==> config.mk <==
export PLATFORM = asap7
export DESIGN_NAME = ox_game_ctrl
export DESIGN_NICKNAME = d
export VERILOG_FILES = /design/src/rtl/ox_pkg.sv /design/src/rtl/ox_line_eval.sv /design/src/rtl/ox_game_ctrl.sv
export SDC_FILE = /design/constraint.sdc
export NUM_CORES = 1
export LEC_CHECK = 0
export ABC_AREA = 0
export BUFFER_PORTS_ARGS = -buffer_cell BUFx4_ASAP7_75t_R
export CAP_MARGIN = 15
export CORE_ASPECT_RATIO = 0.8
export CORE_MARGIN = 1
export CORE_UTILIZATION = 50
export CORNER = WC
export DETAILED_ROUTE_END_ITERATION = 12
export HOLD_SLACK_MARGIN = 6.0
export PLACE_DENSITY = 0.81
export REMOVE_ABC_BUFFERS = 1
export SYNTH_ARGS = -nofsm -noshare
export SYNTH_HDL_FRONTEND = slang
export SYNTH_SLANG_ARGS = --single-unit
==> constraint.sdc <==
# times in ps, capacitances in fF
create_clock -name clk -period 2720 [get_ports clk]
set_input_delay 272 -clock clk [delete_from_list [all_inputs] [get_ports clk]]
set_output_delay 272 -clock clk [all_outputs]
set_load 0.5 [all_outputs]
==> src/rtl/ox_pkg.sv <==
// Shared types and constants for the O/X referee.
// Holds the state enum, result/reject codes and the 8 winning lines.
package ox_pkg;

  typedef enum logic [1:0] {
    IDLE,
    WAIT_MOVE,
    EVAL,
    DONE
  } state_t;

  localparam logic [1:0] W_NONE = 2'd0;
  localparam logic [1:0] W_O    = 2'd1;
  localparam logic [1:0] W_X    = 2'd2;
  localparam logic [1:0] W_DRAW = 2'd3;

  localparam logic [1:0] REJ_NONE  = 2'd0;
  localparam logic [1:0] REJ_TURN  = 2'd1;
  localparam logic [1:0] REJ_RANGE = 2'd2;
  localparam logic [1:0] REJ_OCC   = 2'd3;

  // Rows, columns, then both diagonals (board bit indices)
  localparam logic [3:0] LINES [8][3] = '{
    '{4'd0, 4'd1, 4'd2},
    '{4'd3, 4'd4, 4'd5},
    '{4'd6, 4'd7, 4'd8},
    '{4'd0, 4'd3, 4'd6},
    '{4'd1, 4'd4, 4'd7},
    '{4'd2, 4'd5, 4'd8},
    '{4'd0, 4'd4, 4'd8},
    '{4'd2, 4'd4, 4'd6}
  };

  function automatic logic [8:0] cell_mask(
    input logic [3:0] pos
  );
    logic [15:0] s;
    s = 16'd1 << (pos - 4'd1);
    return s[8:0];
  endfunction

endpackage

==> src/rtl/ox_line_eval.sv <==
// Combinational line counter for the 3x3 board.
// A line counts when all three cells are taken by the same side.
module ox_line_eval
  import ox_pkg::*;
(
  input  logic [8:0] occ,
  input  logic [8:0] own,
  output logic [3:0] cnt_o,
  output logic [3:0] cnt_x
);

  always_comb begin
    cnt_o = '0;
    cnt_x = '0;
    for (int i = 0; i < 8; i++) begin
      if (occ[LINES[i][0]] &&
          occ[LINES[i][1]] &&
          occ[LINES[i][2]]) begin
        if (own[LINES[i][0]] &&
            own[LINES[i][1]] &&
            own[LINES[i][2]]) begin
          cnt_x = cnt_x + 4'd1;
        end else if (!(own[LINES[i][0]] ||
                       own[LINES[i][1]] ||
                       own[LINES[i][2]])) begin
          cnt_o = cnt_o + 4'd1;
        end
      end
    end
  end

endmodule

==> src/rtl/ox_game_ctrl.sv <==
// Turn-order and legality referee for a 3x3 O/X game.
// Build with OX_TIMEOUT_EN to add a per-move idle forfeit and timeout port.
module ox_game_ctrl
  import ox_pkg::*;
#(
  parameter logic FIRST_PLAYER   = 1'b0,
  parameter int   TIMEOUT_CYCLES = 255
) (
  input  logic       clk,
  input  logic       rst_n,
  input  logic       start,
  input  logic       in_valid,
  output logic       in_ready,
  input  logic       in_player,
  input  logic [3:0] in_pos,
  output logic       move_ack,
  output logic       move_rej,
  output logic [1:0] rej_code,
  output logic       turn,
  output logic [8:0] occ,
  output logic [8:0] own,
  output logic [3:0] line_o,
  output logic [3:0] line_x,
  output logic       game_over,
  output logic [1:0] winner,
  output logic [3:0] move_cnt
`ifdef OX_TIMEOUT_EN
  ,
  output logic       timeout
`endif
);

  if (TIMEOUT_CYCLES < 1) begin : g_cfg_chk
    $error("TIMEOUT_CYCLES must be at least 1");
  end

  state_t     state;
  logic       hs;
  logic [8:0] mask;
  logic [1:0] chk;
  logic [3:0] cnt_o;
  logic [3:0] cnt_x;
  logic [3:0] mover_cnt;

  ox_line_eval u_eval (
    .occ   (occ),
    .own   (own),
    .cnt_o (cnt_o),
    .cnt_x (cnt_x)
  );

  assign hs        = in_valid & in_ready;
  assign mask      = cell_mask(in_pos);
  assign mover_cnt = turn ? cnt_x : cnt_o;

  always_comb begin
    chk = REJ_NONE;
    if (in_player != turn) begin
      chk = REJ_TURN;
    end else if (in_pos == 4'd0 || in_pos > 4'd9) begin
      chk = REJ_RANGE;
    end else if ((occ & mask) != 9'd0) begin
      chk = REJ_OCC;
    end
  end

`ifdef OX_TIMEOUT_EN
  localparam int TW = $clog2(TIMEOUT_CYCLES + 1);
  localparam logic [TW-1:0] IDLE_LAST = TW'(TIMEOUT_CYCLES - 1);
  logic [TW-1:0] idle;
`endif

  always_ff @(posedge clk or negedge rst_n) begin
    if (!rst_n) begin
      state     <= IDLE;
      in_ready  <= 1'b0;
      move_ack  <= 1'b0;
      move_rej  <= 1'b0;
      rej_code  <= REJ_NONE;
      turn      <= FIRST_PLAYER;
      occ       <= '0;
      own       <= '0;
      line_o    <= '0;
      line_x    <= '0;
      game_over <= 1'b0;
      winner    <= W_NONE;
      move_cnt  <= '0;
`ifdef OX_TIMEOUT_EN
      idle      <= '0;
      timeout   <= 1'b0;
`endif
    end else begin
      move_ack <= 1'b0;
      move_rej <= 1'b0;
      rej_code <= REJ_NONE;
      if (start) begin
        // A same-cycle move is dropped: the new game wins
        state     <= WAIT_MOVE;
        in_ready  <= 1'b1;
        turn      <= FIRST_PLAYER;
        occ       <= '0;
        own       <= '0;
        line_o    <= '0;
        line_x    <= '0;
        game_over <= 1'b0;
        winner    <= W_NONE;
        move_cnt  <= '0;
`ifdef OX_TIMEOUT_EN
        idle      <= '0;
        timeout   <= 1'b0;
`endif
      end else begin
        unique case (state)
          IDLE: begin
          end
          WAIT_MOVE: begin
            if (hs) begin
`ifdef OX_TIMEOUT_EN
              idle <= '0;
`endif
              if (chk != REJ_NONE) begin
                move_rej <= 1'b1;
                rej_code <= chk;
              end else begin
                occ      <= occ | mask;
                own      <= own | (turn ? mask : 9'd0);
                move_cnt <= move_cnt + 4'd1;
                move_ack <= 1'b1;
                in_ready <= 1'b0;
                state    <= EVAL;
              end
            end
`ifdef OX_TIMEOUT_EN
            else if (idle == IDLE_LAST) begin
              state     <= DONE;
              in_ready  <= 1'b0;
              game_over <= 1'b1;
              timeout   <= 1'b1;
              winner    <= turn ? W_O : W_X;
            end else begin
              idle <= idle + 1'b1;
            end
`endif
          end
          EVAL: begin
            line_o <= cnt_o;
            line_x <= cnt_x;
            if (mover_cnt != 4'd0) begin
              state     <= DONE;
              game_over <= 1'b1;
              winner    <= turn ? W_X : W_O;
            end else if (move_cnt == 4'd9) begin
              state     <= DONE;
              game_over <= 1'b1;
              winner    <= W_DRAW;
            end else begin
              state    <= WAIT_MOVE;
              in_ready <= 1'b1;
              turn     <= ~turn;
`ifdef OX_TIMEOUT_EN
              idle     <= '0;
`endif
            end
          end
          DONE: begin
          end
          default: begin
            state <= IDLE;
          end
        endcase
      end
    end
  end

endmodule
After elaboration in Yosys (flattened, before gate mapping)
Index checks and enable logic that the tools add are counted.
{"block": "totals", "reg_bits": 41, "input_bits": 9, "output_inout_bits": 39, "word_cells": 208}
{"block": "classes", "addsub": 16, "n_lt_le_gt_ge": 1, "eq_ne": 11, "shift": 1, "mux": 98, "n_bitwise": 5, "reduce_logical": 63}
{"cell": "two-way mux 4 bit", "count": 47}
{"cell": "two-way mux 9 bit", "count": 9}
{"cell": "adder 4 x 1 -> 4 bit, second input constant", "count": 15}
{"cell": "two-way mux 2 bit", "count": 17}
{"cell": "logical AND 1 bit", "count": 32}
{"cell": "two-way mux 1 bit", "count": 23}
{"cell": "OR 9 bit", "count": 2}
{"cell": "logical OR 1 bit", "count": 17}
{"cell": "inequality test 3 bit, second input constant", "count": 4}
{"cell": "AND 9 bit", "count": 1}
{"cell": "AND reduction 3 bit", "count": 3}
{"cell": "nonzero test 9 bit", "count": 1}
{"cell": "<< shifter 1 x 4 -> 9 bit, first input constant", "count": 1}
{"cell": "nonzero test 2 bit", "count": 4}
{"cell": "inequality test 2 bit, second input constant", "count": 3}
{"cell": "nonzero test 3 bit", "count": 2}
{"cell": "AND reduction 5 bit", "count": 1}
{"cell": "== test 4 bit, second input constant", "count": 1}
{"cell": "greater-than comparator 4 bit, second input constant", "count": 1}
{"cell": "zero test 4 bit", "count": 1}
{"cell": "one-hot mux 2 bit (2 select lines)", "count": 1}
{"cell": "nonzero test 4 bit", "count": 1}
{"cell": "subtractor 4 x 1 -> 4 bit, second input constant", "count": 1}
{"cell": "== test 2 x 1 -> 1 bit, second input constant", "count": 1}
{"cell": "6 further kinds", "count": 6}

Depth between registers and ports, before layout
Gate-level depths: netlist of the first run.
{"block": "logic_depth", "depth_word": 38, "mapped_depth": 16, "ltp_nobuf": 15}

Hierarchy
A second synthesis of the first run with hierarchy kept.
{"block": "hier_totals", "hier_cells": 344, "area_unflattened_um2": 43.798}
{"module": "ox_game_ctrl", "n_inst": 1, "cells_per_inst": 258, "area_per_inst_um2": 34.686, "seq_area_each_um2": 15.542}
{"module": "ox_line_eval", "n_inst": 1, "cells_per_inst": 86, "area_per_inst_um2": 9.112, "seq_area_each_um2": 0.000}

Worst setup path before layout of the first run
Ideal clock, no wire load.
{"block": "synth_path", "path_type": "flip-flop to flip-flop", "startpoint": "register occ[8]", "endpoint": "register turn", "arrival_ps": 944.4, "t_required_ps": 2709.4, "slack_ps": 1765.0, "path_stages_with_launch": 17, "path_buffers": 1, "synth_period_minus_slack_ps": 955.0, "cell_sequence": "DFFASRHQNx1 -> INVx2 -> AND2x2 -> AND5x1 -> FAx1 -> INVx1 -> AND3x1 -> AND2x4 -> OR3x1 -> FAx1 -> INVx1 -> OR3x2 -> AND4x1 -> OR4x1 -> AND3x1 -> OA211x2 -> BUFx6f"}
{"block": "synth_via", "elab_chain_cells": 26, "elab_cells_between_ends": 44, "cone_classes": "add/sub (10); eq/ne (1); mux (28); reduce/logical (5)"}
{"item": "start: declaration", "line_no": "ox_game_ctrl.sv:20", "rtl": "output logic [8:0] occ,"}
{"item": "start signal: assignment", "line_no": "ox_game_ctrl.sv:125", "rtl": "occ <= occ | mask;"}
{"item": "logical AND 1 bit", "line_no": "ox_line_eval.sv:17", "rtl": "occ[LINES[i][1]] &&"}
{"item": "two-way mux 4 bit", "line_no": "ox_line_eval.sv:16", "rtl": "if (occ[LINES[i][0]] &&"}
{"item": "adder 4 x 1 -> 4 bit", "line_no": "ox_line_eval.sv:26", "rtl": "cnt_o = cnt_o + 4'd1;"}
{"item": "two-way mux 4 bit", "line_no": "ox_line_eval.sv:23", "rtl": "end else if (!(own[LINES[i][0]] ||"}
{"item": "two-way mux 4 bit", "line_no": "ox_line_eval.sv:19", "rtl": "if (own[LINES[i][0]] &&"}
{"item": "two-way mux 4 bit", "line_no": "ox_line_eval.sv:16"}
{"item": "adder 4 x 1 -> 4 bit", "line_no": "ox_line_eval.sv:26"}
{"item": "two-way mux 4 bit", "line_no": "ox_line_eval.sv:23"}
{"item": "(+10 left out)"}
{"item": "adder 4 x 1 -> 4 bit", "line_no": "ox_line_eval.sv:26"}
{"item": "two-way mux 4 bit", "line_no": "ox_line_eval.sv:23"}
{"item": "two-way mux 4 bit", "line_no": "ox_line_eval.sv:19"}
{"item": "two-way mux 4 bit", "line_no": "ox_line_eval.sv:16"}
{"item": "two-way mux 4 bit (*)", "line_no": "ox_game_ctrl.sv:54", "rtl": "assign mover_cnt = turn ? cnt_x : cnt_o;"}
{"item": "nonzero test 4 bit (*)", "line_no": "ox_game_ctrl.sv:148", "rtl": "if (mover_cnt != 4'd0) begin"}
{"item": "inequality test 2 bit (no source line) (*)"}
{"item": "AND reduction 3 bit (no source line) (*)"}
{"item": "end signal: assignment", "line_no": "ox_game_ctrl.sv:159", "rtl": "turn <= ~turn;"}
{"item": "end: declaration", "line_no": "ox_game_ctrl.sv:19", "rtl": "output logic turn,"}
Mark *: on every way between the ends. The rest lies on a longest branch, timed or not.
A chain may end at the register's enable or synchronous reset.

Worst setup path in the final report of the first run
{"block": "layout_path", "startpoint": "register occ[8]", "endpoint": "register state[1]"}
{"block": "layout_via", "elab_chain_cells": 27, "elab_cells_between_ends": 53, "cone_classes": "add/sub (10); eq/ne (1); mux (34); bitwise (1); reduce/logical (7)"}
{"item": "logical AND 1 bit", "line_no": "ox_line_eval.sv:17"}
{"item": "two-way mux 4 bit", "line_no": "ox_line_eval.sv:16"}
{"item": "adder 4 x 1 -> 4 bit", "line_no": "ox_line_eval.sv:26"}
{"item": "two-way mux 4 bit", "line_no": "ox_line_eval.sv:23"}
{"item": "two-way mux 4 bit", "line_no": "ox_line_eval.sv:19"}
{"item": "two-way mux 4 bit", "line_no": "ox_line_eval.sv:16"}
{"item": "adder 4 x 1 -> 4 bit", "line_no": "ox_line_eval.sv:26"}
{"item": "two-way mux 4 bit", "line_no": "ox_line_eval.sv:23"}
{"item": "(+11 left out)"}
{"item": "two-way mux 4 bit", "line_no": "ox_line_eval.sv:23"}
{"item": "two-way mux 4 bit", "line_no": "ox_line_eval.sv:19"}
{"item": "two-way mux 4 bit", "line_no": "ox_line_eval.sv:16"}
{"item": "two-way mux 4 bit", "line_no": "ox_game_ctrl.sv:54"}
{"item": "nonzero test 4 bit", "line_no": "ox_game_ctrl.sv:148"}
{"item": "two-way mux 2 bit", "line_no": "ox_game_ctrl.sv:148"}
{"item": "one-hot mux 2 bit (2 select lines)", "line_no": "ox_game_ctrl.sv:113", "rtl": "unique case (state)"}
{"item": "two-way mux 2 bit", "line_no": "ox_game_ctrl.sv:96", "rtl": "if (start) begin"}
{"item": "end signal: assignment", "line_no": "ox_game_ctrl.sv:98", "rtl": "state <= WAIT_MOVE;"}
{"item": "end signal: assignment", "line_no": "ox_game_ctrl.sv:149", "rtl": "state <= DONE;"}
{"item": "end signal: assignment", "line_no": "ox_game_ctrl.sv:153", "rtl": "state <= DONE;"}
{"item": "end: declaration", "line_no": "ox_game_ctrl.sv:37", "rtl": "state_t state;"}
Parallel ways exist; a longest one is shown, timed or not.

==> metrics.md, run 1 <==
| Metric | Value |
|---|---|
| Result of the run | `finished, final reports clean` |
| Max-slew violation count | `0` |
| Setup_tns | `0 ps` |
| Crit Path Class | `flip-flop to flip-flop` |
| Via count of the first global-routing pass | `3088` |
| Die footprint | `130.3 µm²` |
| Count of unique library cells instantiated by Yosys | `43` |
| Setup slack of the most critical reg-to-reg path | `1712 ps` |
| Timing endpoint of the critical path | `state[1]$_DFFE_PN0P_` |
| Placer Congestion | `0.5548` |
| Routed Wire Length | `916 µm` |
| Count of instances resized after the clock tree is built | `0` |
| Net switching power of the design | `0.000006779 W` |
| Share of power burned in combinational logic | `19.2%` |
| Synth top area share | `35.14%` |
| Share of synthesized cell area in and, or, nand and nor gates | `27.13%` |
| Via Count | `3342` |
| Max layer used | `M5` |
| Net count, final | `423` |
| Post-synthesis instance area | `44.24 µm²` |
| TritonCTS clock tree | `done` |
| Clock power frac | `37.5%` |
| I/O pin count | `48` |
| Post-synthesis share of cell area spent on full adders, half adders and majority gates | `2.900%` |
| RR Endpoint | `state[1]$_DFFE_PN0P_` |
| Register share of total power | `43.3%` |
| Maximum clock path buffer count | `2` |
| Hpwl dp | `730.3 µm` |
| Core Footprint | `84.86 µm²` |
| Yosys warning total | `1` |
| Number of filler cells placed in the layout | `472` |
| Primary flip-flop cell chosen by synthesis mapping | `DFFASRHQNx1_ASAP7_75t_R` |
| Critical path peak fanout | `8` |
| Area growth from synthesis to final layout | `16.28%` |
| Worst setup path startpoint | `occ[8]$_DFFE_PN0P_` |
| Number of cell rows | `30` |
| Post-CTS repair timing setup buffer count | `0` |
| Vertical die dimension | `10.41 µm` |
| Global-route wire length before repair | `1.496 mm` |
| CTS clk-pin slew, worst paths | `58 ps` |
| Element type at the critical path start | `flip-flop` |
| Synth area leader | `DFFASRHQNx1_ASAP7_75t_R` |
| Routed wire length on M4 | `122 µm` |
| Max-slew headroom at the worst pin | `43.74%` |
| Leakage power | `677.3 nW` |
| Sequential fraction of the synthesis area | `35.14%` |
| CTS sink cnt | `41` |
| GRT Overall Usage | `8.810%` |
| Worst hold path class | `flip-flop to flip-flop` |
| Detailed-route DRC error count | `0` |
| Wire length on M2 | `326 µm` |
| Via-per-instance ratio | `7.126` |
| Sequential Area | `15.54 µm²` |
| Largest voltage drop on the vdd net | `0.2275 mV` |
| Flip-flop and latch count after synthesis | `41` |
| Worst-case hold slack | `93.03 ps` |
| Number of max-cap violations | `0` |
| Area fraction in compound gates after synthesis | `19.15%` |
| Unrepaired setup endpoints after global routing | `no` |
| Skew final | `8.631 ps` |
| Clock Latency Late Sink | `81 ps` |
| Number of detailed-route iterations in the first pass | `3` |
| Clock period minus final worst setup slack | `1008 ps` |
| Required time at the worst-slack endpoint | `2768 ps` |
| Count of nets left with antenna violations after detail routing | `0` |
| Reg2Reg Launch Point | `occ[8]$_DFFE_PN0P_` |
| Post-synthesis area per instance | `0.1317 µm²` |
| Xor-xnor portion of the synthesized cell area | `5.438%` |
| Width of the die | `12.52 µm` |
| Gate count after technology mapping | `336` |
| Cell types with the largest area share after synthesis | `DFFASRHQNx1_ASAP7_75t_R (35%), INVx1_ASAP7_75t_R (4.6%), OR3x1_ASAP7_75t_R (4.5%), NOR2x1_ASAP7_75t_R (4.2%), OA21x2_ASAP7_75t_R (3.9%)` |
| Dominant combinational cell family by area after synthesis | `simple AND/OR/NAND/NOR gates` |
| Actual transition at the worst max-transition pin | `180.0 ps` |
| Reg2Reg Depth | `15` |
| Final count of negative-setup-slack endpoints | `0` |
| Total clock buffers created by CTS | `5` |
| WL/cell | `1.953 µm` |
| Internal power | `0.00001223 W` |
| Largest net degree at the start of global routing | `42` |
| Min-Delay Startpoint | `line_x[3]$_DFFE_PN0P_` |
| Fraction of layout instances using a drive strength above 1 | `34.72%` |
| H-tree level count | `2` |
| PwrDens | `382.7 nW/µm²` |
| Critical Path Sink Type | `flip-flop` |
| Detailed Route Iter0 Violations | `72` |
| Final Cycle Share | `37.07%` |
| Amount of wire on M3 after detailed routing | `452 µm` |
| Overflow left after global routing | `0` |
| Area of the multi-input gates | `24.16 µm²` |
| CP Data Arrival Time | `1057 ps` |
| Async SR Flop Fraction | `100.0%` |
| Root buf cell | `BUFx2_ASAP7_75t_R` |
| Number of failing hold endpoints at the final stage | `0` |
| Net switching share of the total power | `34.44%` |
| Peak clock frequency supported by timing | `0.9918 GHz` |
| Initial Util | `52.13%` |
| Hold-fix buffer count after cts | `0` |
| Count of input and output buffers | `47` |
| Number of inserted diodes | `0` |
==> sequential cells by signal, indices dropped and copies added, names as in the netlist <==
register / cells
game_over: 1
in_ready: 1
line_o: 4
line_x: 4
move_ack: 1
move_cnt: 4
move_rej: 1
occ: 9
own: 9
rej_code: 2
state: 2
turn: 1
winner: 2
==> placed cells by master (no fill, tap or decap), drive strengths merged, types with 2 or more instances in the layout <==
| cell | instances |
|---|---|
| DFFASRHQN | 41 |
| OR5 | 9 |
| AO22 | 2 |
| AO211 | 3 |
| OA21 | 17 |
| NOR2 | 21 |
| XNOR2 | 10 |
| AND5 | 4 |
| AOI211 | 8 |
| NAND2 | 10 |
| OR3 | 24 |
| AND2 | 16 |
| BUF | 53 |
| OR2 | 5 |
| TIEHI | 41 |
| AND4 | 9 |
| INV | 58 |
| XOR2 | 5 |
| AO221 | 2 |
| AO21 | 15 |
| FA | 5 |
| AOI21 | 7 |
| OR4 | 16 |
| OAI21 | 2 |
| MAJ | 2 |
| AND3 | 12 |
| OA211 | 8 |
==> critical path, cell delays in order, from the launching register on <==
cell and delay [ps]:
DFFASRHQNx1_ASAP7_75t_R 140, INVx2_ASAP7_75t_R 25, AND2x2_ASAP7_75t_R 37, AND5x1_ASAP7_75t_R 67
FAx1_ASAP7_75t_R 121, INVx1_ASAP7_75t_R 41, AND3x1_ASAP7_75t_R 35, AND2x4_ASAP7_75t_R 34
OR3x1_ASAP7_75t_R 52, FAx1_ASAP7_75t_R 116, INVx1_ASAP7_75t_R 53, OR3x2_ASAP7_75t_R 77
AND4x1_ASAP7_75t_R 33, OR4x1_ASAP7_75t_R 75, AO21x1_ASAP7_75t_R 44, AOI221x1_ASAP7_75t_R 23
==> layer usage <==
layer / up-vias / GRT usage, %
M7: - / 0
M6: 0 / 0
M5: 0 / 1.201
M4: 20 / 3.383
M3: 254 / 17.34
M2: 1820 / 21.21
M1: 1248 / -
==> cells in the mapped netlist, types with 3 or more instances <==
cell type                instances
OA211x2_ASAP7_75t_R              8
XNOR2x2_ASAP7_75t_R             10
BUFx3_ASAP7_75t_R                4
NAND2x1_ASAP7_75t_R              9
OR4x2_ASAP7_75t_R                3
AOI21x1_ASAP7_75t_R              7
XOR2x2_ASAP7_75t_R               5
FAx1_ASAP7_75t_R                 5
INVx1_ASAP7_75t_R               47
OR3x1_ASAP7_75t_R               23
INVx2_ASAP7_75t_R                6
OR4x1_ASAP7_75t_R               13
AND4x1_ASAP7_75t_R               7
OA21x2_ASAP7_75t_R              17
AOI211x1_ASAP7_75t_R             8
BUFx2_ASAP7_75t_R               15
AO211x2_ASAP7_75t_R              3
AND5x1_ASAP7_75t_R               4
AND2x2_ASAP7_75t_R              15
NOR2x1_ASAP7_75t_R              21
OR2x2_ASAP7_75t_R                5
AO21x1_ASAP7_75t_R              14
AND3x1_ASAP7_75t_R              12
OR5x1_ASAP7_75t_R                7
DFFASRHQNx1_ASAP7_75t_R         41
==> cell families after synthesis <==
group / Yosys count
and+or+nand+nor: 126
DFF: 41
adders and majority gates: 7
xor gates and xnor gates: 15
AOI/OAI and AO/OA: 68
buffers and inverters: 78
other: 1
==> stage by stage <==
stage	instances	power (W)	area, µm²	setup WS, ps	util (%)
final	469	0.00001969	51.44	1712	60.62
after global routing	469	0.00002041	51.44	1675	60.62
after global placement	462	0.00001252	50.80	1738	59.86
after CTS	469	0.00001973	51.44	1720	60.62
after floorplan	355	0.00001097	44.25	1780	-
after detailed placement	462	0.00001256	50.80	1728	59.86
==> final cells by class <==
type | count | area share (%)
sequential | 41 | 30.22
clock inverter | 1 | 0.1417
clock buffer | 6 | 1.105
tap | 60 | 3.401
multi-input combinational | 216 | 46.97
timing repair buffer | 47 | 9.325
tie | 41 | 3.486
inverter | 57 | 5.357
==> worst min-delay path by stage <==
stage / to / depth (start not counted) / slack [ps]
global route: line_x[3]$_DFFE_PN0P_ / 1 / 98
finish: line_x[3]$_DFFE_PN0P_ / 1 / 93
CTS: line_x[3]$_DFFE_PN0P_ / 1 / 93
floorplan: line_x[3]$_DFFE_PN0P_ / 1 / 87
global placement: line_x[3]$_DFFE_PN0P_ / 1 / 94
detailed placement: line_x[3]$_DFFE_PN0P_ / 1 / 94
==> power groups by stage <==
stage,Combinational [W],Clock [W],Sequential (W)
floorplan,0.00000221,0,0.00000876
global placement,0.00000372,0,0.00000880
detailed placement,0.00000375,0,0.00000881
CTS,0.00000376,0.00000745,0.00000853
global route,0.00000398,0.00000789,0.00000855
finish,0.00000378,0.00000738,0.00000853
No activity file was read; power rests on OpenSTA's default activity.
==> run 2: changes to the inputs <==
Settings changed: PLACE_DENSITY 0.81 to 0.84.
Clock period 2720 ps to 900 ps, I/O delays scaled along.
==> run 2 against run 1 <==
  * Sequential power rose to 3.0 times the previous value
  * Global-route usage rose by 0.39 points
  * Sequential share of layout area fell by 1.5 points
  * Register-to-register slack got worse by 1700 ps
  * Clock skew barely moved
  * Highest routed layer unchanged
==> metrics.md, run 2 (synthesis gave the netlist of run 1 again) <==
| Metric | Value |
|---|---|
| Peak clock frequency supported by timing | `1.127 GHz (+14%)` |
| Max-slew violation count | `0 (unchanged)` |
| CP Cell Sequence | `INVx3 -> AND2x2 -> AND5x2 -> FAx1 -> INVx1 -> AND3x1 -> AND2x4 -> OR3x1 -> FAx1 -> BUFx3 -> AO21x2 -> AND4x1 -> OR4x1 -> AO21x1 -> AOI221x1` |
| Count of nets left with antenna violations after detail routing | `0 (unchanged)` |
| Worst slack at placement | `3.320 ps (-1725 ps)` |
| Detailed-route DRC error count | `0 (unchanged)` |
| Worst hold path class | `input port to asynchronous set/reset pin` |
| Initial Util | `52.13% (unchanged)` |
| Setup slack of the most critical reg-to-reg path | `13 ps (-1699 ps)` |
| Setup slack after layout | `12.61 ps (-1699 ps)` |
| Critical path peak fanout | `5 (-3)` |
| Result of the run | `finished, final reports clean` |
| WL/cell | `1.928 µm (-1.3%)` |
| Net count, final | `455 (+7.6%)` |
| Leakage power | `738.0 nW (+9.0%)` |
| Net switching power of the design | `0.00002060 W (+200%)` |
| Root buf cell | `BUFx2_ASAP7_75t_R` |
| Clock power frac | `38.4% (+0.9 points)` |
| Via-per-instance ratio | `7.080 (-0.65%)` |
| Largest net degree at the start of global routing | `42 (unchanged)` |
| Element type at the critical path start | `flip-flop` |
| RR Endpoint | `state[1]$_DFFE_PN0P_` |
| CTS sink cnt | `41 (unchanged)` |
| CP Data Arrival Time | `934 ps (-123 ps)` |
| Cell with the biggest individual delay on the critical path | `DFFASRHQNx1_ASAP7_75t_R` |
| Placer Congestion | `0.5634 (+1.6%)` |
| Number of max-cap violations | `0 (unchanged)` |
| CTS clk-pin slew, worst paths | `60 ps (+2 ps)` |
| Net switching share of the total power | `35.23% (+0.79 points)` |
| Maximum clock path buffer count | `2 (unchanged)` |
| Global-route wire length before repair | `1.569 mm (+4.9%)` |
| Final count of negative-setup-slack endpoints | `0 (unchanged)` |
| PwrDens | `1081 nW/µm² (+180%)` |
| Core Footprint | `84.86 µm² (unchanged)` |
| Count of input and output buffers | `47 (unchanged)` |
| Internal power | `0.00003714 W (+200%)` |
| Hpwl dp | `768.5 µm (+5.2%)` |
| Routed Wire Length | `968 µm (+5.7%)` |
| Fraction of layout instances using a drive strength above 1 | `39.82% (+5.1 points)` |
| Wire length on M2 | `323 µm (-0.92%)` |
| Crit Path Class | `flip-flop to flip-flop` |
| Die footprint | `130.3 µm² (unchanged)` |
| Clock period minus final worst setup slack | `887.4 ps (-120.9 ps)` |
| TritonCTS clock tree | `done` |
| Share of power burned in combinational logic | `18.0% (-1.2 points)` |
| Final Cycle Share | `98.60% (+62 points)` |
| Number of inserted diodes | `0 (unchanged)` |
| Critical Path Sink Type | `flip-flop` |
| Vertical die dimension | `10.41 µm (unchanged)` |
| Cell occurring most often along the worst timing path | `FAx1_ASAP7_75t_R` |
| Number of failing hold endpoints at the final stage | `0 (unchanged)` |
| Number of detailed-route iterations in the first pass | `4 (+1)` |
| Final core utilization | `63.73% (+3.1 points)` |
| Max-slew headroom at the worst pin | `44.19% (+0.45 points)` |
| Via count of the first global-routing pass | `3261 (+5.6%)` |
| H-tree level count | `2 (unchanged)` |
| Hold-fix buffer count after cts | `0 (unchanged)` |
| Routed wire length on M4 | `128 µm (+4.9%)` |
| Width of the die | `12.52 µm (unchanged)` |
| Detailed Route Iter0 Violations | `68 (-5.6%)` |
| Via Count | `3554 (+6.3%)` |
| GRT Overall Usage | `9.200% (+0.39 points)` |
| Most frequent cells in the layout | `INVx1_ASAP7_75t_R (47), BUFx4_ASAP7_75t_R (47), DFFASRHQNx1_ASAP7_75t_R (41), TIEHIx1_ASAP7_75t_R (41), BUFx2_ASAP7_75t_R (36)` |
| Skew final | `8.611 ps (-0.02049 ps)` |
| Reg2Reg Depth | `15 (unchanged)` |
| Largest voltage drop on the vdd net | `0.6066 mV (+170%)` |
| Area growth from synthesis to final layout | `22.25%` |
| Number of cell rows | `30 (unchanged)` |
| Overflow left after global routing | `0 (unchanged)` |
| Actual transition at the worst max-transition pin | `178.6 ps (-1.442 ps)` |
| Register share of total power | `43.7% (+0.4 points)` |
| Number of filler cells placed in the layout | `467 (-1.1%)` |
| Amount of wire on M3 after detailed routing | `498 µm (+10%)` |
| Required time at the worst-slack endpoint | `947 ps (-1822 ps)` |
| Total clock buffers created by CTS | `5 (unchanged)` |
| I/O pin count | `48 (unchanged)` |
| Max layer used | `M5` |
| Reg2Reg Launch Point | `occ[4]$_DFFE_PN0P_` |
| Regs by FF count | `occ: 9 flops, own: 9 flops` |
| Clock Latency Late Sink | `81 ps (about the same)` |
| Slowest cell delay on critical path | `116 ps (-24 ps)` |
[run 2: cell count changes in the layout (fill, tap and decap cells not counted)]
| cell | previous run | this run |
|---|---|---|
| BUFx8_ASAP7_75t_R | 0 | 1 |
| AND5x2_ASAP7_75t_R | 0 | 1 |
| BUFx3_ASAP7_75t_R | 0 | 1 |
| BUFx10_ASAP7_75t_R | 1 | 0 |
| BUFx6f_ASAP7_75t_R | 0 | 1 |
| BUFx2_ASAP7_75t_R | 5 | 36 |
| AND5x1_ASAP7_75t_R | 4 | 3 |
[run 2: power groups by stage]
stage	combinational, W	sequential [W]	clock [W]
global placement	0.0000103	0.0000264	0
finish	0.0000105	0.0000255	0.0000224
floorplan	0.00000582	0.0000263	0
CTS	0.0000104	0.0000255	0.0000223
global route	0.0000111	0.0000256	0.0000237
detailed placement	0.0000104	0.0000264	0
[run 2: worst max-delay path by stage]
stage	startpoint	end	slack (ps)	depth (start not counted)
after floorplan	occ[8]$_DFFE_PN0P_	state[1]$_DFFE_PN0P_	-40	15
after global placement	occ[4]$_DFFE_PN0P_	state[1]$_DFFE_PN0P_	21	15
after detailed placement	occ[4]$_DFFE_PN0P_	state[1]$_DFFE_PN0P_	3	15
after CTS	occ[2]$_DFFE_PN0P_	state[1]$_DFFE_PN0P_	24	15
after global routing	occ[2]$_DFFE_PN0P_	state[1]$_DFFE_PN0P_	-5	15
final	occ[4]$_DFFE_PN0P_	state[1]$_DFFE_PN0P_	13	15
[run 2: critical path: cells and delay by family, from the launching register on]
| kind | cells | cell delay, ps |
|---|---|---|
| AND/OR/NAND/NOR | 7 | 332 |
| adder cells (fa/ha/maj) | 2 | 192 |
| AO/OA/AOI/OAI | 3 | 119 |
| flip-flops | 1 | 116 |
| buffers and inverters | 3 | 93 |
[run 2: routing by layer]
| metal | global-route usage [%] | vias to the layer above |
|---|---|---|
| M1 | - | 1313 |
| M2 | 21.43 | 1926 |
| M6 | 0 | 0 |
| M4 | 2.726 | 27 |
| M3 | 19.05 | 288 |
| M5 | 1.549 | 0 |
| M7 | 0 | - |
[run 2: per-stage QoR]
stage	hold WS [ps]	setup TNS [ps]	cells	area [µm²]	power [W]
after floorplan	61.75	-156.8	355	44.25	0.00003215
after global placement	93.79	0	490	52.91	0.00003665
after detailed placement	93.36	0	490	52.91	0.00003682
after CTS	27.72	0	499	53.67	0.00005830
after global routing	21.67	-6.001	502	54.08	0.00006036
final	25.70	0	502	54.08	0.00005847
[run 2: repair_timing]
| action | in CTS | in global routing |
|---|---|---|
| setup buffers | 1 | 3 |
| pin swaps | 1 | 5 |
| resized for setup | 0 | 2 |
| endpoints found under the setup margin | 2 | 3 |
[run 2: cell type report]
cell class / count / area [µm²] / area share (%)
tie cells: 41 / 1.793 / 3.316
flip-flops and latches: 41 / 15.54 / 28.74
clock buffers: 7 / 0.6124 / 1.132
multi-input cells: 216 / 24.33 / 45.00
inverters: 57 / 2.756 / 5.096
clock inverters: 1 / 0.07290 / 0.1348
well taps: 60 / 1.750 / 3.235
repair buffers: 79 / 7.217 / 13.35
==> run 3: changes to the inputs <==
Settings changed: CAP_MARGIN 15 to 20, PLACE_DENSITY 0.84 to 0.81, SKIP_LAST_GASP from default to 1.
Clock period 900 ps to 830 ps, I/O delays scaled along.
==> run 3 against run 2 <==
  * Critical path type unchanged
  * Largest cell class unchanged
  * Clock skew is 1.2 ps higher
  * Global-route usage is 0.056 points higher
  * Total power is 7.6% higher
  * Clock-buffer cell count down 1
  * Clock power increased by 5%
  * Register-to-register slack lost 39 ps
  * Critical endpoint is now turn$_DFFE_PN0P_
  * The flow now finishes with violations (negative setup slack)
  * Critical path depth up 1
  * Utilization is 3.1 points higher
  * Fmax rose by 3.7%
  * Non-clock buffer count grew 29
==> metrics.md, run 3 (synthesis gave the netlist of run 1 again) <==
| Metric | Value |
|---|---|
| Result of the run | `finished, violations left` |
| Failing checks | `negative setup slack` |
| Maximum clock path buffer count | `2 (unchanged)` |
| Via Count | `3612 (+1.6%)` |
| Skew final | `9.811 ps (+1.200 ps)` |
| Number of standard cells in the layout, taps in and fillers out | `530 (+5.6%)` |
| GRT Overall Usage | `9.256% (+0.056 points)` |
| Required time at the worst-slack endpoint | `883 ps (-64 ps)` |
| Global-route wire length before repair | `1.578 mm (+0.57%)` |
| Dpl cell area | `54.31 µm² (+2.6%)` |
| Post-layout power | `0.00006291 W (+7.6%)` |
| Initial Util | `52.13% (unchanged)` |
| Root buf cell | `BUFx2_ASAP7_75t_R` |
| Die footprint | `130.3 µm² (unchanged)` |
| Number of inserted diodes | `0 (unchanged)` |
| PwrDens | `1110 nW/µm² (+2.6%)` |
| Most frequent cells in the layout | `BUFx2_ASAP7_75t_R (54), INVx1_ASAP7_75t_R (47), BUFx4_ASAP7_75t_R (47), DFFASRHQNx1_ASAP7_75t_R (41), TIEHIx1_ASAP7_75t_R (41)` |
| Number of placed cells counting well taps | `508 (+3.7%)` |
| Via count of the first global-routing pass | `3393 (+4.0%)` |
| CTS sink cnt | `41 (unchanged)` |
| Critical Path Sink Type | `flip-flop` |
| Peak clock frequency supported by timing | `1.168 GHz (+3.7%)` |
| Total clock buffers created by CTS | `5 (unchanged)` |
| Number of max-cap violations | `0 (unchanged)` |
| Setup slack after layout | `-25.91 ps (-38.52 ps)` |
| Via-per-instance ratio | `6.815 (-3.7%)` |
| Overflow left after global routing | `0 (unchanged)` |
| Critical path peak fanout | `4 (-1)` |
| Regs by FF count | `occ: 9 flops, own: 9 flops` |
| Number of filler cells placed in the layout | `434 (-7.1%)` |
| I/O pin count | `48 (unchanged)` |
| Width of the die | `12.52 µm (unchanged)` |
| Core Footprint | `84.86 µm² (unchanged)` |
| Detailed-route DRC error count | `0 (unchanged)` |
| Area growth from synthesis to final layout | `28.18%` |
| Sequential Area | `15.54 µm² (unchanged)` |
| Unrepaired setup endpoints after global routing | `yes` |
| Clock Latency Late Sink | `81 ps (about the same)` |
| WL/cell | `1.840 µm (-4.6%)` |
| Placer Congestion | `0.5718 (+1.5%)` |
| Detailed Route Iter0 Violations | `43 (-37%)` |
| Count of input and output buffers | `47 (unchanged)` |
| Count of nets left with antenna violations after detail routing | `0 (unchanged)` |
| H-tree level count | `2 (unchanged)` |
| Max-slew violation count | `0 (unchanged)` |
| Most common cell after layout, fill and taps aside | `BUFx2_ASAP7_75t_R` |
| Actual transition at the worst max-transition pin | `150.5 ps (-28.09 ps)` |
| Final count of negative-setup-slack endpoints | `5 (+5)` |
| Number of failing hold endpoints at the final stage | `0 (unchanged)` |
| CP Data Arrival Time | `909 ps (-25 ps)` |
| Hpwl dp | `786.7 µm (+2.4%)` |
| Crit Path Class | `flip-flop to flip-flop` |
| Largest net degree at the start of global routing | `42 (unchanged)` |
| Leakage power | `813.7 nW (+10%)` |
| TritonCTS clock tree | `done` |
| Number of detailed-route iterations in the first pass | `3 (-1)` |
| Routed Wire Length | `975 µm (+0.72%)` |
| Max-slew headroom at the worst pin | `52.96% (+8.8 points)` |
| Worst hold path class | `input port to asynchronous set/reset pin` |
| Element type at the critical path start | `flip-flop` |
| Net count, final | `484 (+6.4%)` |
| CTS clk-pin slew, worst paths | `60 ps (about the same)` |
| Summed area of non-filler cells in the final layout | `56.70 µm² (+4.9%)` |
| Final Cycle Share | `103.1% (+4.5 points)` |
| Clock period minus final worst setup slack | `855.9 ps (-31.48 ps)` |
| Worst slack at placement | `-54.80 ps (-58.12 ps)` |
| Worst-case hold slack | `18.54 ps (-7.157 ps)` |
| Largest voltage drop on the vdd net | `0.7915 mV (+30%)` |
| Number of cell rows | `30 (unchanged)` |
| Area of the multi-input gates | `24.63 µm² (+1.2%)` |
| Vertical die dimension | `10.41 µm (unchanged)` |
| Fraction of layout instances using a drive strength above 1 | `43.62% (+3.8 points)` |
-- run 3: cell types whose count changed in the layout (fill, tap and decap cells not counted), sizes merged --
cell	delta
BUF	+28
-- run 3: where the power goes --
part	total, W	switching, W	internal [W]
Clock	0.0000236	0.0000144	0.00000921
Combinational	0.0000117	0.00000671	0.00000422
Sequential	0.0000276	0.000000673	0.0000269
Total	0.0000629	0.0000218	0.0000403
-- run 3: through the flow --
stage / util [%] / setup TNS [ps]
3_3_place_gp: 64.00 / -180.0
2_1_floorplan: - / -638.0
5_1_grt: 66.82 / -261.3
6_report: 66.82 / -103.7
3_5_place_dp: 64.00 / -269.5
4_1_cts: 66.15 / -55.80
-- run 3: worst max-delay path, stage by stage, from the launching register on --
cell and delay [ps]:
DFFASRHQNx1_ASAP7_75t_R 124, INVx5_ASAP7_75t_R 18, AND2x4_ASAP7_75t_R 29, AND4x1_ASAP7_75t_R 53, FAx1_ASAP7_75t_R 93, INVx1_ASAP7_75t_R 30
AND3x1_ASAP7_75t_R 30, AND2x4_ASAP7_75t_R 28, OR3x1_ASAP7_75t_R 48, FAx1_ASAP7_75t_R 97, BUFx3_ASAP7_75t_R 45, AO21x2_ASAP7_75t_R 49
BUFx6f_ASAP7_75t_R 31, AOI211x1_ASAP7_75t_R 20, OR4x1_ASAP7_75t_R 47, AND3x1_ASAP7_75t_R 44, OA211x2_ASAP7_75t_R 38
-- run 3: final cells by class --
class	count	share of cell area (%)
Tap cell	60	3.086
Clock buffer	6	1.003
Inverter	57	4.860
Multi-Input combinational cell	216	43.43
Clock inverter	1	0.1286
Timing Repair Buffer	108	16.92
Sequential cell	41	27.41
Tie cell	41	3.163
-- run 3: routing by layer --
layer,share of wire [%],routed length [µm],track usage [%]
M5,2.3,22,1.644
M6,0,0,0
M3,51,497,19.54
M4,13,126,2.882
M7,0,0,0
M2,34,329,20.85
-- run 3: path summary, 6_finish.rpt --
kind	start	end	slack, ps	cells after the start
max in group asynchronous	rst_n	own[5]$_DFFE_PN0P_	762	1
hold / removal	rst_n	line_x[1]$_DFFE_PN0P_	19	1
setup reg to reg	occ[2]$_DFFE_PN0P_	turn$_DFFE_PN0P_	-26	16
setup / recovery	occ[2]$_DFFE_PN0P_	turn$_DFFE_PN0P_	-26	16
min in group clk	in_pos[3]	occ[0]$_DFFE_PN0P_	49	3
hold reg to reg	line_x[3]$_DFFE_PN0P_	line_x[3]$_DFFE_PN0P_	93	1
-- run 3: timing repair --
| item | 4_1_cts | 5_1_grt |
|---|---|---|
| pin swaps | 11 | 5 |
| setup buffers | 8 | 7 |
| setup endpoints to repair | 7 | 7 |
| hold buffers | 0 | 0 |
| resized for setup | 8 | 4 |
